**config.mk**
```make
export PLATFORM = asap7
export DESIGN_NAME = reg_writeback_unit
export DESIGN_NICKNAME = d
export VERILOG_FILES = /design/src/rtl/reg_wb_pkg.sv /design/src/rtl/reg_wb_fifo.sv /design/src/rtl/reg_writeback_unit.sv
export SDC_FILE = /design/constraint.sdc
export NUM_CORES = 1
export LEC_CHECK = 0
export ABC_AREA = 1
export CORE_UTILIZATION = 44
export CORNER = WC
export CTS_CLUSTER_SIZE = 28
export DETAILED_ROUTE_END_ITERATION = 7
export DONT_BUFFER_PORTS = 1
export PLACE_DENSITY = 0.7
export SYNTH_ARGS = -nofsm -noshare
export SYNTH_HDL_FRONTEND = slang
export SYNTH_HIERARCHICAL = 1
export SYNTH_MINIMUM_KEEP_SIZE = 0
export SYNTH_SLANG_ARGS = --single-unit
```
**constraint.sdc**
```tcl
# times in ps, capacitances in fF
create_clock -name Slow_Clock -period 1740 [get_ports Slow_Clock]
set_input_delay 522 -clock Slow_Clock [delete_from_list [all_inputs] [get_ports Slow_Clock]]
set_output_delay 522 -clock Slow_Clock [all_outputs]
set_load 5 [all_outputs]
```
**src/rtl/reg_wb_pkg.sv**
```systemverilog
// Shared types and widths for the register-bank writeback path.
package reg_wb_pkg;

  localparam int unsigned ADDR_W = 6;
  localparam int unsigned DATA_W = 32;

  typedef struct packed {
    logic [ADDR_W-1:0] addr;
    logic [DATA_W-1:0] data;
  } wb_entry_t;

  localparam logic [ADDR_W-1:0] REG_ZERO = '0;

  // Round-robin priority between the two result sources
  typedef enum logic {
    RR_ALU = 1'b0,
    RR_LD  = 1'b1
  } rr_sel_t;

endpackage

```
**src/rtl/reg_wb_fifo.sv**
```systemverilog
// DEPTH-entry writeback FIFO; entry contents and validity are exported
// for the forwarding lookup only when REG_WB_FORWARD_EN is defined.
module reg_wb_fifo
  import reg_wb_pkg::*;
#(
  parameter int unsigned DEPTH = 4
) (
  input  logic                   clk,
  input  logic                   reset,
  input  logic                   push,
  input  wb_entry_t              push_entry,
  input  logic                   pop,
  output wb_entry_t              head,
  output logic [$clog2(DEPTH):0] count
`ifdef REG_WB_FORWARD_EN
  ,
  output wb_entry_t [DEPTH-1:0]    entries,
  output logic [DEPTH-1:0]         entry_valid,
  output logic [$clog2(DEPTH)-1:0] rd_ptr_q
`endif
);

  localparam int unsigned PTR_W = $clog2(DEPTH);
  localparam int unsigned CNT_W = PTR_W + 1;

  wb_entry_t [DEPTH-1:0] mem;
  logic [PTR_W-1:0]      wr_ptr;
  logic [PTR_W-1:0]      rd_ptr;

  // Storage carries no reset; occupancy is defined solely by the pointers
  always_ff @(posedge clk) begin
    if (push) begin
      mem[wr_ptr] <= push_entry;
    end
  end

  always_ff @(posedge clk) begin
    if (reset) begin
      wr_ptr <= '0;
      rd_ptr <= '0;
      count  <= '0;
    end else begin
      if (push) begin
        wr_ptr <= wr_ptr + PTR_W'(1);
      end
      if (pop) begin
        rd_ptr <= rd_ptr + PTR_W'(1);
      end
      case ({push, pop})
        2'b10:   count <= count + CNT_W'(1);
        2'b01:   count <= count - CNT_W'(1);
        default: count <= count;
      endcase
    end
  end

  assign head = mem[rd_ptr];

`ifdef REG_WB_FORWARD_EN
  always_comb begin
    entry_valid = '0;
    for (int unsigned k = 0; k < DEPTH; k++) begin
      // Slot age relative to the head, wrapping modulo DEPTH
      entry_valid[k] = ({1'b0, PTR_W'(k) - rd_ptr} < count);
    end
  end

  assign entries  = mem;
  assign rd_ptr_q = rd_ptr;
`endif

endmodule

```
**src/rtl/reg_writeback_unit.sv**
```systemverilog
// Writeback master for the 64x32 register bank: arbitrates ALU/load results into a FIFO
// and issues one write per cycle. Forwarding lookup is built only with REG_WB_FORWARD_EN.
module reg_writeback_unit
  import reg_wb_pkg::*;
#(
  parameter int unsigned DEPTH = 4
) (
  input  logic              Slow_Clock,
  input  logic              Reset,
  input  logic              Alu_Valid,
  output logic              Alu_Ready,
  input  logic [ADDR_W-1:0] Alu_Reg,
  input  logic [DATA_W-1:0] Alu_Data,
  input  logic              Ld_Valid,
  output logic              Ld_Ready,
  input  logic [ADDR_W-1:0] Ld_Reg,
  input  logic [DATA_W-1:0] Ld_Data,
  input  logic              Stall,
  output logic              Reg_Write,
  output logic [ADDR_W-1:0] Reg_WR,
  output logic [DATA_W-1:0] Write_Data,
  input  logic [ADDR_W-1:0] Query_Reg,
  output logic              Query_Hit,
  output logic [DATA_W-1:0] Query_Data
);

  localparam int unsigned PTR_W = $clog2(DEPTH);
  localparam int unsigned CNT_W = PTR_W + 1;

  rr_sel_t          rr_sel;
  logic [CNT_W-1:0] fifo_count;
  logic             fifo_full;
  logic             alu_acc;
  logic             ld_acc;
  logic             contended;
  logic             push;
  logic             pop;
  wb_entry_t        push_entry;
  wb_entry_t        head;

`ifdef REG_WB_FORWARD_EN
  wb_entry_t [DEPTH-1:0] fifo_entries;
  logic [DEPTH-1:0]      fifo_valid;
  logic [PTR_W-1:0]      fifo_rd_ptr;
`endif

  assign fifo_full = (fifo_count == CNT_W'(DEPTH));

  // A source is refused only when the FIFO is full or it loses a contended cycle
  assign Alu_Ready = !Reset && !fifo_full && (!Ld_Valid || (rr_sel == RR_ALU));
  assign Ld_Ready  = !Reset && !fifo_full && (!Alu_Valid || (rr_sel == RR_LD));

  assign alu_acc   = Alu_Valid && Alu_Ready;
  assign ld_acc    = Ld_Valid && Ld_Ready;
  assign contended = Alu_Valid && Ld_Valid;

  always_comb begin
    push_entry = '0;
    if (alu_acc) begin
      push_entry.addr = Alu_Reg;
      push_entry.data = Alu_Data;
    end else begin
      push_entry.addr = Ld_Reg;
      push_entry.data = Ld_Data;
    end
  end

  // Writes to register 0 complete the handshake but never reach the bank
  assign push = (alu_acc || ld_acc) && (push_entry.addr != REG_ZERO);
  assign pop  = (fifo_count != '0) && !Stall;

  reg_wb_fifo #(
    .DEPTH(DEPTH)
  ) u_fifo (
    .clk        (Slow_Clock),
    .reset      (Reset),
    .push       (push),
    .push_entry (push_entry),
    .pop        (pop),
    .head       (head),
    .count      (fifo_count)
`ifdef REG_WB_FORWARD_EN
    ,
    .entries    (fifo_entries),
    .entry_valid(fifo_valid),
    .rd_ptr_q   (fifo_rd_ptr)
`endif
  );

  always_ff @(posedge Slow_Clock) begin
    if (Reset) begin
      Reg_Write  <= 1'b0;
      Reg_WR     <= '0;
      Write_Data <= '0;
      rr_sel     <= RR_ALU;
    end else begin
      Reg_Write <= pop;
      if (pop) begin
        Reg_WR     <= head.addr;
        Write_Data <= head.data;
      end
      if (contended && (alu_acc || ld_acc)) begin
        rr_sel <= (rr_sel == RR_ALU) ? RR_LD : RR_ALU;
      end
    end
  end

`ifdef REG_WB_FORWARD_EN
  logic [PTR_W-1:0] q_idx;

  // Scan oldest to youngest so the last match (tail side) wins over older data
  always_comb begin
    Query_Hit  = 1'b0;
    Query_Data = '0;
    q_idx      = '0;
    if (Query_Reg != REG_ZERO) begin
      if (Reg_Write && (Reg_WR == Query_Reg)) begin
        Query_Hit  = 1'b1;
        Query_Data = Write_Data;
      end
      for (int unsigned i = 0; i < DEPTH; i++) begin
        q_idx = fifo_rd_ptr + PTR_W'(i);
        if (fifo_valid[q_idx] && (fifo_entries[q_idx].addr == Query_Reg)) begin
          Query_Hit  = 1'b1;
          Query_Data = fifo_entries[q_idx].data;
        end
      end
    end
  end
`else
  logic unused_query_reg;

  assign unused_query_reg = ^Query_Reg;
  assign Query_Hit        = 1'b0;
  assign Query_Data       = '0;
`endif

endmodule
```
==> impl_metrics.yaml, run 1 <==
outcome:
  status: "completed"
power:
  p_total_mw: 0.505
  p_leak_nw: 1520
  peakVddDrop_mv: 0.985
  power_density_nw_per_um2: 3650
cts:
  cts_tree: "built"
  cts_buffer_depth: 2
  cts_setup_buffers: 0
  cts_root_buf: "BUFx4"
  cts_sinks: 199
  cts_resized: 0
  clkLatencyLatePin_ps: 133
  clkTransAtPathRegs_ps: 28
  htreeDepth: 4
  cts_made_buffers: 17
  postCtsHoldBufs: 0
global_routing:
  overflow: 0
  grt_pass1_vias: 7804
  grt_max_degree: 47
  grt_pass1_wl_um: 4050
  track_usage_pct: 8.39
critical_path:
  startpoint_type: "input port"
  path_depth: 3
  crit_path_cell_trace: "AOI21x1, NAND2x1, INVx4"
  endpoint_kind: "primary output"
  crit_arrival_ps: 731
  reg2reg_depth: 14
  path_class: "input port to primary output"
  slowest_stage: "INVx4"
  required_ps: 1218
  cp_top_family: "buffers and inverters"
  critPathBufInv: 1
  slowest_delay_ps: 80
  crit_fanout: 33
sta:
  max_slew_margin_pct: 20.4
  min_period_ps: 1253
  tightest_slew_ps: 255
  max_freq_mhz: 798
  drv_slew: 0
  setup_violations: 0
  hold_violations: 0
  fin_setup_tns_ps: 0
  skew_ps: 13.3
  fin_crit_sh_pct: 72.0
  rsz0062_at_grt: "no"
synth:
  yosysSeqAreaShare_pct: 43.0
  ys_seq_elements: 199
  yosys_warnings: 33
  synth_cells: 1077
  synth_cell_types: 23
  syn_area_sq_um: 135
  synth_area_per_cell_sq_um: 0.125
finish:
  synthToLayoutAreaGrowth_pct: 2.51
  nFillCells: 1534
  layout-drive-gt1-share_pct: 23.6
  diodes: 0
  final_cell_mix: "AO21x1, DFFHQNx1, OA21x2"
  fin_nets: 1115
  mostFrequentLayoutCell: "AO21x1"
detailed_routing:
  wl_per_cell_um: 2.27
  drtPass1Iterations: 4
  vias_per_cell: 7.31
  drt_iter0_markers: 172
  detail-route-antenna-nets: 0
  drt_wl_total_um: 2650
  vias: 8546
  drcViolationCount: 0
place:
  post-dp-hpwl_um: 1610
  gp_congestion: 0.515
  port_buffers: 0
die:
  rows: 64
  initial_utilization_pct: 44.8
  coreArea_sq_um: 301
  die_w_um: 19.5
  io_pins: 161
  die_h_um: 19.5
  die-area_sq_um: 381
min_path:
  holdPathStages: 2
  worstHoldPathType: "flop to flop"
job:
  cap_viol_max_count: 0
[cells by family (layout without fill, tap and decap cells)]
kind of cell	count (synthesis)	after routing	synth area share [%]
xor gates and xnor gates	1	1	0.119
DFF	199	199	43.0
and+or+nand+nor	257	257	16.9
buffers and inverters	182	114	9.31
AOI/OAI and AO/OA	437	437	30.7
other	1	33	0.0324
[through the flow]
step           instance area [sq um]  hold slack [ps]  setup slack [ps]  util, %  std cells
4_1_cts                          138             96.5               489     45.9       1169
3_5_place_dp                     132             95.7               489     43.7       1137
3_3_place_gp                     132             95.8               493     43.7       1137
2_1_floorplan                    136             93.4               535        -       1109
6_report                         138             96.1               487     45.9       1169
5_1_grt                          138             97.5               479     45.9       1169
[worst reg2reg max path, stage by stage (launching register included)]
cell and delay [ps]:
DFFHQNx1 100, INVx1 39, NOR2x2 23, AOI21x1 40, NAND3x2 78, BUFx2 119
NAND2x1 43, OAI21x1 34, NOR2x1 40, AOI21x1 56, INVx2 44, OR3x1 54
BUFx2 102, NAND2x1 61, OA21x2 39
[routing by layer]
metal,up-vias,GRT usage (%),routed length (um)
M7,-,0,0
M6,0,0,0
M5,0,2.21,79
M4,88,2.78,193
M3,415,15.7,1200
M2,4636,20.4,1170
M1,3407,-,-
[worst paths after layout]
path              startpoint             end  slack (ps)
max                    Reset       Alu_Ready         487
max reg2reg  u_fifo/count[0]  u_fifo/mem[79]         843
min reg2reg   u_fifo/mem[44]  u_fifo/mem[44]          96
min           u_fifo/mem[44]  u_fifo/mem[44]          96
[registers in the layout, summed over array words and instances, names as in the netlist]
| signal | flops |
|---|---|
| Reg_WR | 6 |
| Reg_Write | 1 |
| Write_Data | 32 |
| rr_sel | 1 |
| u_fifo/count | 3 |
| u_fifo/mem | 152 |
| u_fifo/rd_ptr | 2 |
| u_fifo/wr_ptr | 2 |
[cells in the mapped netlist]
cell type	instances	area share, %
AND3x1	36	2.3
INVx4	1	0.065
NAND2x1	126	8.2
BUFx6f	6	0.65
AOI21x1	3	0.26
NOR2x2	1	0.11
NAND3x2	1	0.22
OR3x1	5	0.32
INVx2	2	0.086
BUFx2	88	4.8
XOR2x2	1	0.12
OAI22x1	1	0.11
DFFHQNx1	199	43
AO21x1	237	15
TIELOx1	1	0.032
AO21x2	29	2.2
OA21x2	157	12
NOR2x1	86	5.6
BUFx12f	3	0.58
BUFx3	16	1.0
INVx1	66	2.1
OAI21x1	10	0.86
AND2x2	2	0.13
[where the power goes]
group | switching, mW | total (mW) | internal [mW]
logic | 0.0901 | 0.190 | 0.0994
clock network | 0.0439 | 0.0853 | 0.0413
registers | 0.0310 | 0.230 | 0.198
total | 0.165 | 0.505 | 0.339
[cell type report]
class | instances | area, sq um | share of cell area [%]
repair buffers | 13 | 1.01 | 0.727
clock buffers | 19 | 3.88 | 2.80
inverters | 69 | 3.18 | 2.30
tie cells | 33 | 1.44 | 1.04
clock inverters | 13 | 2.70 | 1.95
flip-flops and latches | 199 | 58.1 | 42.0
multi-input cells | 695 | 64.3 | 46.5
well taps | 128 | 3.73 | 2.70
No activity file was read; power rests on OpenSTA's default activity.
==> inputs of run 2 (changes only) <==
--- a/config.mk
+++ b/config.mk
@@ -5,13 +5,13 @@
 export SDC_FILE = /design/constraint.sdc
 export NUM_CORES = 1
 export LEC_CHECK = 0
-export ABC_AREA = 1
+export ABC_AREA = 0
 export CORE_UTILIZATION = 44
 export CORNER = WC
 export CTS_CLUSTER_SIZE = 28
 export DETAILED_ROUTE_END_ITERATION = 7
 export DONT_BUFFER_PORTS = 1
-export PLACE_DENSITY = 0.7
+export PLACE_DENSITY = 0.72
 export SYNTH_ARGS = -nofsm -noshare
 export SYNTH_HDL_FRONTEND = slang
 export SYNTH_HIERARCHICAL = 1
==> constraint.sdc (replaced) <==
# times in ps, capacitances in fF
create_clock -name Slow_Clock -period 1080 [get_ports Slow_Clock]
set_input_delay 324 -clock Slow_Clock [delete_from_list [all_inputs] [get_ports Slow_Clock]]
set_output_delay 324 -clock Slow_Clock [all_outputs]
set_load 5 [all_outputs]
==> run 2 against run 1 <==
Effect of this change: worst setup slack lost 200 ps; first-iteration DRC count grew 16%; worst hold slack gained 1.4 ps; clock power grew 72%; critical path type unchanged; largest cell class unchanged; largest power group unchanged; highest routed layer unchanged.
==> impl_metrics.yaml, run 2 <==
outcome:
  status: "completed"
critical_path:
  endpoint_kind: "primary output"
  slowest_delay_ps: 87
  path_class: "input port to primary output"
  cp_top_family: "buffers and inverters"
  crit_arrival_ps: 464
  r2r_slack_ps: 412
  crit_fanout: 12
  worstReg2RegEnd: "u_fifo/mem[61]"
  slowest_stage: "BUFx2"
  required_ps: 756
  startpoint_type: "input port"
  crit_path_cell_trace: "AOI221x1, BUFx2"
  r2r-start: "u_fifo/count[1]"
  critPathBufInv: 1
  reg2reg_depth: 9
cts:
  cts_made_buffers: 17
  cts_tree: "built"
  postCtsHoldBufs: 0
  cts_root_buf: "BUFx4"
  cts_resized: 0
  clkTransAtPathRegs_ps: 28
  cts_sinks: 199
  htreeDepth: 4
  clkLatencyLatePin_ps: 130
  cts_buffer_depth: 2
  cts_setup_buffers: 0
detailed_routing:
  drt_wl_total_um: 2550
  detail-route-antenna-nets: 0
  drtPass1Iterations: 4
  wl_per_cell_um: 2.07
  vias_per_cell: 7.11
  vias: 8746
  drt_iter0_markers: 200
  drcViolationCount: 0
finish:
  synthToLayoutAreaGrowth_pct: -0.763
  reg.largest.list: "u_fifo/mem: 152 flops, Write_Data: 32 flops, Reg_WR: 6 flops"
  largest_reg_flops: 152
  fin_nets: 1172
  mostFrequentLayoutCell: "AO21x1"
  final_util_pct: 44.3
  largest-register: "u_fifo/mem"
  layout-drive-gt1-share_pct: 16.2
  final_cell_mix: "AO21x1, DFFHQNx1, NOR2x1"
  diodes: 0
  nFillCells: 1625
place:
  dpl_worst_slack_ps: 252
  gp_congestion: 0.543
  port_buffers: 0
  post-dp-hpwl_um: 1590
job:
  cap_viol_max_count: 0
die:
  initial_utilization_pct: 44.7
  die-area_sq_um: 401
  die_h_um: 20.0
  die_w_um: 20.0
  coreArea_sq_um: 320
  io_pins: 161
  rows: 66
synth:
  netlist_top_cells_count: "AO21x1, DFFHQNx1, NOR2x1, INVx1, BUFx2"
  syn_area_sq_um: 143
  yosys_warnings: 33
  ys_seq_elements: 199
  synth_top_area_share_pct: 40.5
  ys_async_sr_fraction_pct: 0
  yosysMostFrequentCell: "AO21x1"
  synth_cells: 1177
  yosysSeqAreaShare_pct: 40.5
  synth_cell_types: 29
  synth_area_per_cell_sq_um: 0.122
  synth_top_area_cell: "DFFHQNx1"
  ys.flop_type: "DFFHQNx1"
  netlist_top_cells_area: "DFFHQNx1, AO21x1, NOR2x1"
sta:
  skew_ps: 10.5
  setup_ws_ps: 292
  drv_slew: 0
  timing.hold.ws_ps: 97.5
  fin_setup_tns_ps: 0
  min_period_ps: 788
  setup_violations: 0
  hold_violations: 0
  max_slew_margin_pct: 17.4
  rsz0062_at_grt: "no"
  fin_crit_sh_pct: 72.9
  max_freq_mhz: 1270
  tightest_slew_ps: 264
global_routing:
  grt_pass1_wl_um: 3940
  overflow: 0
  track_usage_pct: 7.55
  grt_pass1_vias: 7861
  grt_max_degree: 109
min_path:
  worstHoldPathType: "flop to flop"
  holdPathStages: 2
  hp-start: "u_fifo/count[2]"
  min_delay_worst_endpoint: "u_fifo/count[2]"
power:
  power_density_nw_per_um2: 5900
  p_leak_nw: 1560
  peakVddDrop_mv: 1.49
run 2: worst register-to-register path, stage by stage, from the launching register on:
cell	delay, ps
DFFHQNx1	104
INVx1	44
NOR2x2	33
AOI221x1	58
AO21x1	47
OA211x2	69
AND3x4	156
BUFx3	93
NOR2x1	21
AO21x1	36
run 2: area by class of cell:
type / count / area, sq um / share of cell area, %
Multi-Input combinational cell: 690 / 64.3 / 45.3
Tie cell: 33 / 1.44 / 1.02
Clock buffer: 19 / 4.24 / 2.99
Sequential cell: 199 / 58.1 / 40.9
Inverter: 130 / 5.73 / 4.03
Tap cell: 132 / 3.85 / 2.71
Clock inverter: 13 / 3.19 / 2.25
Timing Repair Buffer: 14 / 1.20 / 0.842
run 2: routing by layer:
layer / vias to the layer above / global-route usage (%) / wire, um
M7: - / 0 / 0
M6: 0 / 0 / 0
M5: 0 / 1.98 / 74
M4: 83 / 2.36 / 186
M3: 432 / 13.4 / 1080
M2: 4696 / 19.3 / 1200
M1: 3535 / - / -
run 2: cell families (layout without fill, tap and decap cells):
kind of cell	Yosys count	after routing	synth area share, %
compound gates	355	355	23.8
xor+xnor	5	5	0.560
buf+inv	287	176	14.5
flops	199	199	40.5
other cells	1	33	0.0306
simple gates	330	330	20.6
run 2: metrics by stage:
step,cells,cell area [sq um],total power [mW]
after detailed placement,1198,135,0.696
after global placement,1198,135,0.694
after CTS,1230,142,0.840
after floorplan,1209,145,0.697
after global routing,1230,142,0.867
final,1230,142,0.838
run 2: worst max-delay path by stage:
stage,start,endpoint,slack (ps),depth (start not counted)
after global routing,u_fifo/count[1],Alu_Ready,286,4
after floorplan,Alu_Valid,Ld_Ready,258,4
final,Ld_Valid,Alu_Ready,292,2
after detailed placement,Ld_Reg[1],u_fifo/mem[61],252,8
after global placement,Ld_Reg[1],u_fifo/mem[61],255,8
after CTS,Ld_Valid,Alu_Ready,295,2
run 2: power breakdown:
part,internal [mW],switching [mW]
Combinational,0.156,0.151
Sequential,0.317,0.0660
Clock,0.0740,0.0728
==> inputs of run 3 (changes only) <==
==> constraint.sdc (replaced) <==
# times in ps, capacitances in fF
create_clock -name Slow_Clock -period 690 [get_ports Slow_Clock]
set_input_delay 207 -clock Slow_Clock [delete_from_list [all_inputs] [get_ports Slow_Clock]]
set_output_delay 207 -clock Slow_Clock [all_outputs]
set_load 5 [all_outputs]
==> run 3 against run 2 <==
Effect of this change: die area unchanged; worst setup slack got worse by 260 ps; non-clock buffer count up 9; critical path depth up 2; cell count increased by 0.73%; combinational power rose by 63%; sequential cell count unchanged; clock skew decreased by 0.14 ps; first-iteration DRC count up 37%; clock-buffer cell count rose by 2; via count decreased by 2.4%; critical path type is now flop to primary output; largest cell class unchanged.
==> impl_metrics.yaml, run 3 (synthesized netlist as in run 2, its figures left out) <==
critical_path:
  crit_fanout: 12
  required_ps: 483
  path_class: "flop to primary output"
  reg2reg_depth: 9
  slowest_stage: "DFFHQNx1"
  slowest_delay_ps: 103
  critPathBufInv: 2
  endpoint_kind: "primary output"
  startpoint_type: "flop"
  cp_top_family: "buffers and inverters"
  crit_arrival_ps: 448
  path_depth: 4
  crit_path_cell_trace: "INVx1, NOR2x2, AOI221x1, BUFx2"
sta:
  fin_setup_tns_ps: 0
  fin_crit_sh_pct: 94.9
  max_slew_margin_pct: 21.1
  rsz0062_at_grt: "no"
  drv_slew: 0
  hold_violations: 0
  tightest_slew_ps: 252
  setup_violations: 0
  max_freq_mhz: 1530
  skew_ps: 10.4
  timing.hold.ws_ps: 66.3
  min_period_ps: 655
power:
  p_int_mw: 0.873
  comb_power_share_pct: 38.1
  p_sw_mw: 0.448
  seqPwrFrac_pct: 44.5
  clockPowerShare_pct: 17.4
  power_density_nw_per_um2: 9180
  peakVddDrop_mv: 2.86
  switching_share_pct: 33.9
  p_leak_nw: 1640
min_path:
  holdPathStages: 1
  worstHoldPathType: "input port to flop"
finish:
  finalNonFillerCells: 1239
  mostFrequentLayoutCell: "AO21x1"
  final_cell_mix: "AO21x1, DFFHQNx1, NOR2x1"
  synthToLayoutAreaGrowth_pct: 0.611
  nFillCells: 1583
  largest_reg_flops: 152
  diodes: 0
  layout-drive-gt1-share_pct: 16.9
  reg.largest.list: "u_fifo/mem: 152 flops, Write_Data: 32 flops, Reg_WR: 6 flops"
  final_area_sq_um: 144
  largest-register: "u_fifo/mem"
  fin_nets: 1181
  regArea_sq_um: 58.1
  multi_input_area_sq_um: 64.3
outcome:
  status: "completed"
global_routing:
  track_usage_pct: 7.68
  grt_pass1_vias: 7991
  grt_pass1_wl_um: 3990
  overflow: 0
  grt_max_degree: 113
detailed_routing:
  wl_per_cell_um: 2.05
  dr_wl_m3_um: 1090
  drt_wl_total_um: 2540
  drtPass1Iterations: 4
  vias_per_cell: 6.89
  drt_iter0_markers: 274
  vias: 8533
  drcViolationCount: 0
  detail-route-antenna-nets: 0
  wl_m4_um: 211
  wirelength_m2_um: 1160
place:
  dp.cells: 1205
  placed_area_sq_um: 136
  port_buffers: 0
  post-dp-hpwl_um: 1620
  gp_congestion: 0.538
cts:
  cts_resized: 0
  postCtsHoldBufs: 0
  clkTransAtPathRegs_ps: 29
  htreeDepth: 4
  cts_buffer_depth: 2
  cts_setup_buffers: 0
  clkLatencyLatePin_ps: 128
  cts_made_buffers: 17
  cts_tree: "built"
  cts_sinks: 199
  cts_root_buf: "BUFx4"
die:
  initial_utilization_pct: 44.7
  io_pins: 161
  die_h_um: 20.0
  die_w_um: 20.0
  coreArea_sq_um: 320
  die-area_sq_um: 401
  rows: 66
job:
  cap_viol_max_count: 0
## run 3: cell types whose count changed in the layout (fill, tap and decap cells not counted), moves of 2 or more
cell and change:
BUFx3 -2, BUFx6f +11, BUFx10 +2, BUFx24 +2
CKINVDCx6p67 -2, CKINVDCx5p33 +2, CKINVDCx10 -2
## run 3: metrics by stage
step | setup slack (ps) | power (mW) | utilization [%]
6_report | 35.4 | 1.32 | 44.9
5_1_grt | 14.2 | 1.37 | 44.9
4_1_cts | 33.7 | 1.32 | 44.7
3_5_place_dp | 41.6 | 1.09 | 42.4
3_3_place_gp | 44.2 | 1.09 | 42.4
2_1_floorplan | 64.3 | 1.09 | -
## run 3: power groups by stage
stage / registers (mW) / logic, mW / clock network (mW)
final: 0.589 / 0.503 / 0.230
after global routing: 0.597 / 0.534 / 0.240
after CTS: 0.590 / 0.496 / 0.233
after detailed placement: 0.599 / 0.493 / 0
after global placement: 0.599 / 0.490 / 0
after floorplan: 0.590 / 0.500 / 0
## run 3: worst reg2reg max path: stages, from the launching register on
cell	delay, ps
DFFHQNx1	103
INVx1	43
NOR2x2	32
AOI221x1	55
AO21x1	43
OA211x2	66
AND3x1	57
BUFx6f	85
NOR2x1	52
AO21x2	44
## run 3: final cells by class
type,count,share of cell area (%)
clock buffer,21,3.23
timing repair buffer,23,2.30
inverter,130,3.98
tie,33,1.00
clock inverter,11,1.83
tap,132,2.67
sequential,199,40.3
multi-input combinational,690,44.7
## run 3: metal layers
metal / global-route usage (%) / share of wire, %
M5: 1.92 / 3.0
M7: 0 / 0
M4: 2.90 / 8.3
M3: 13.6 / 43
M2: 19.3 / 46
M6: 0 / 0
## run 3: worst paths after layout
path,endpoint,startpoint,slack [ps]
max,Alu_Ready,u_fifo/count[1],35
max reg2reg,u_fifo/mem[136],u_fifo/count[1],103
min,u_fifo/count[2],Reset,66
min reg2reg,u_fifo/count[2],u_fifo/count[2],95
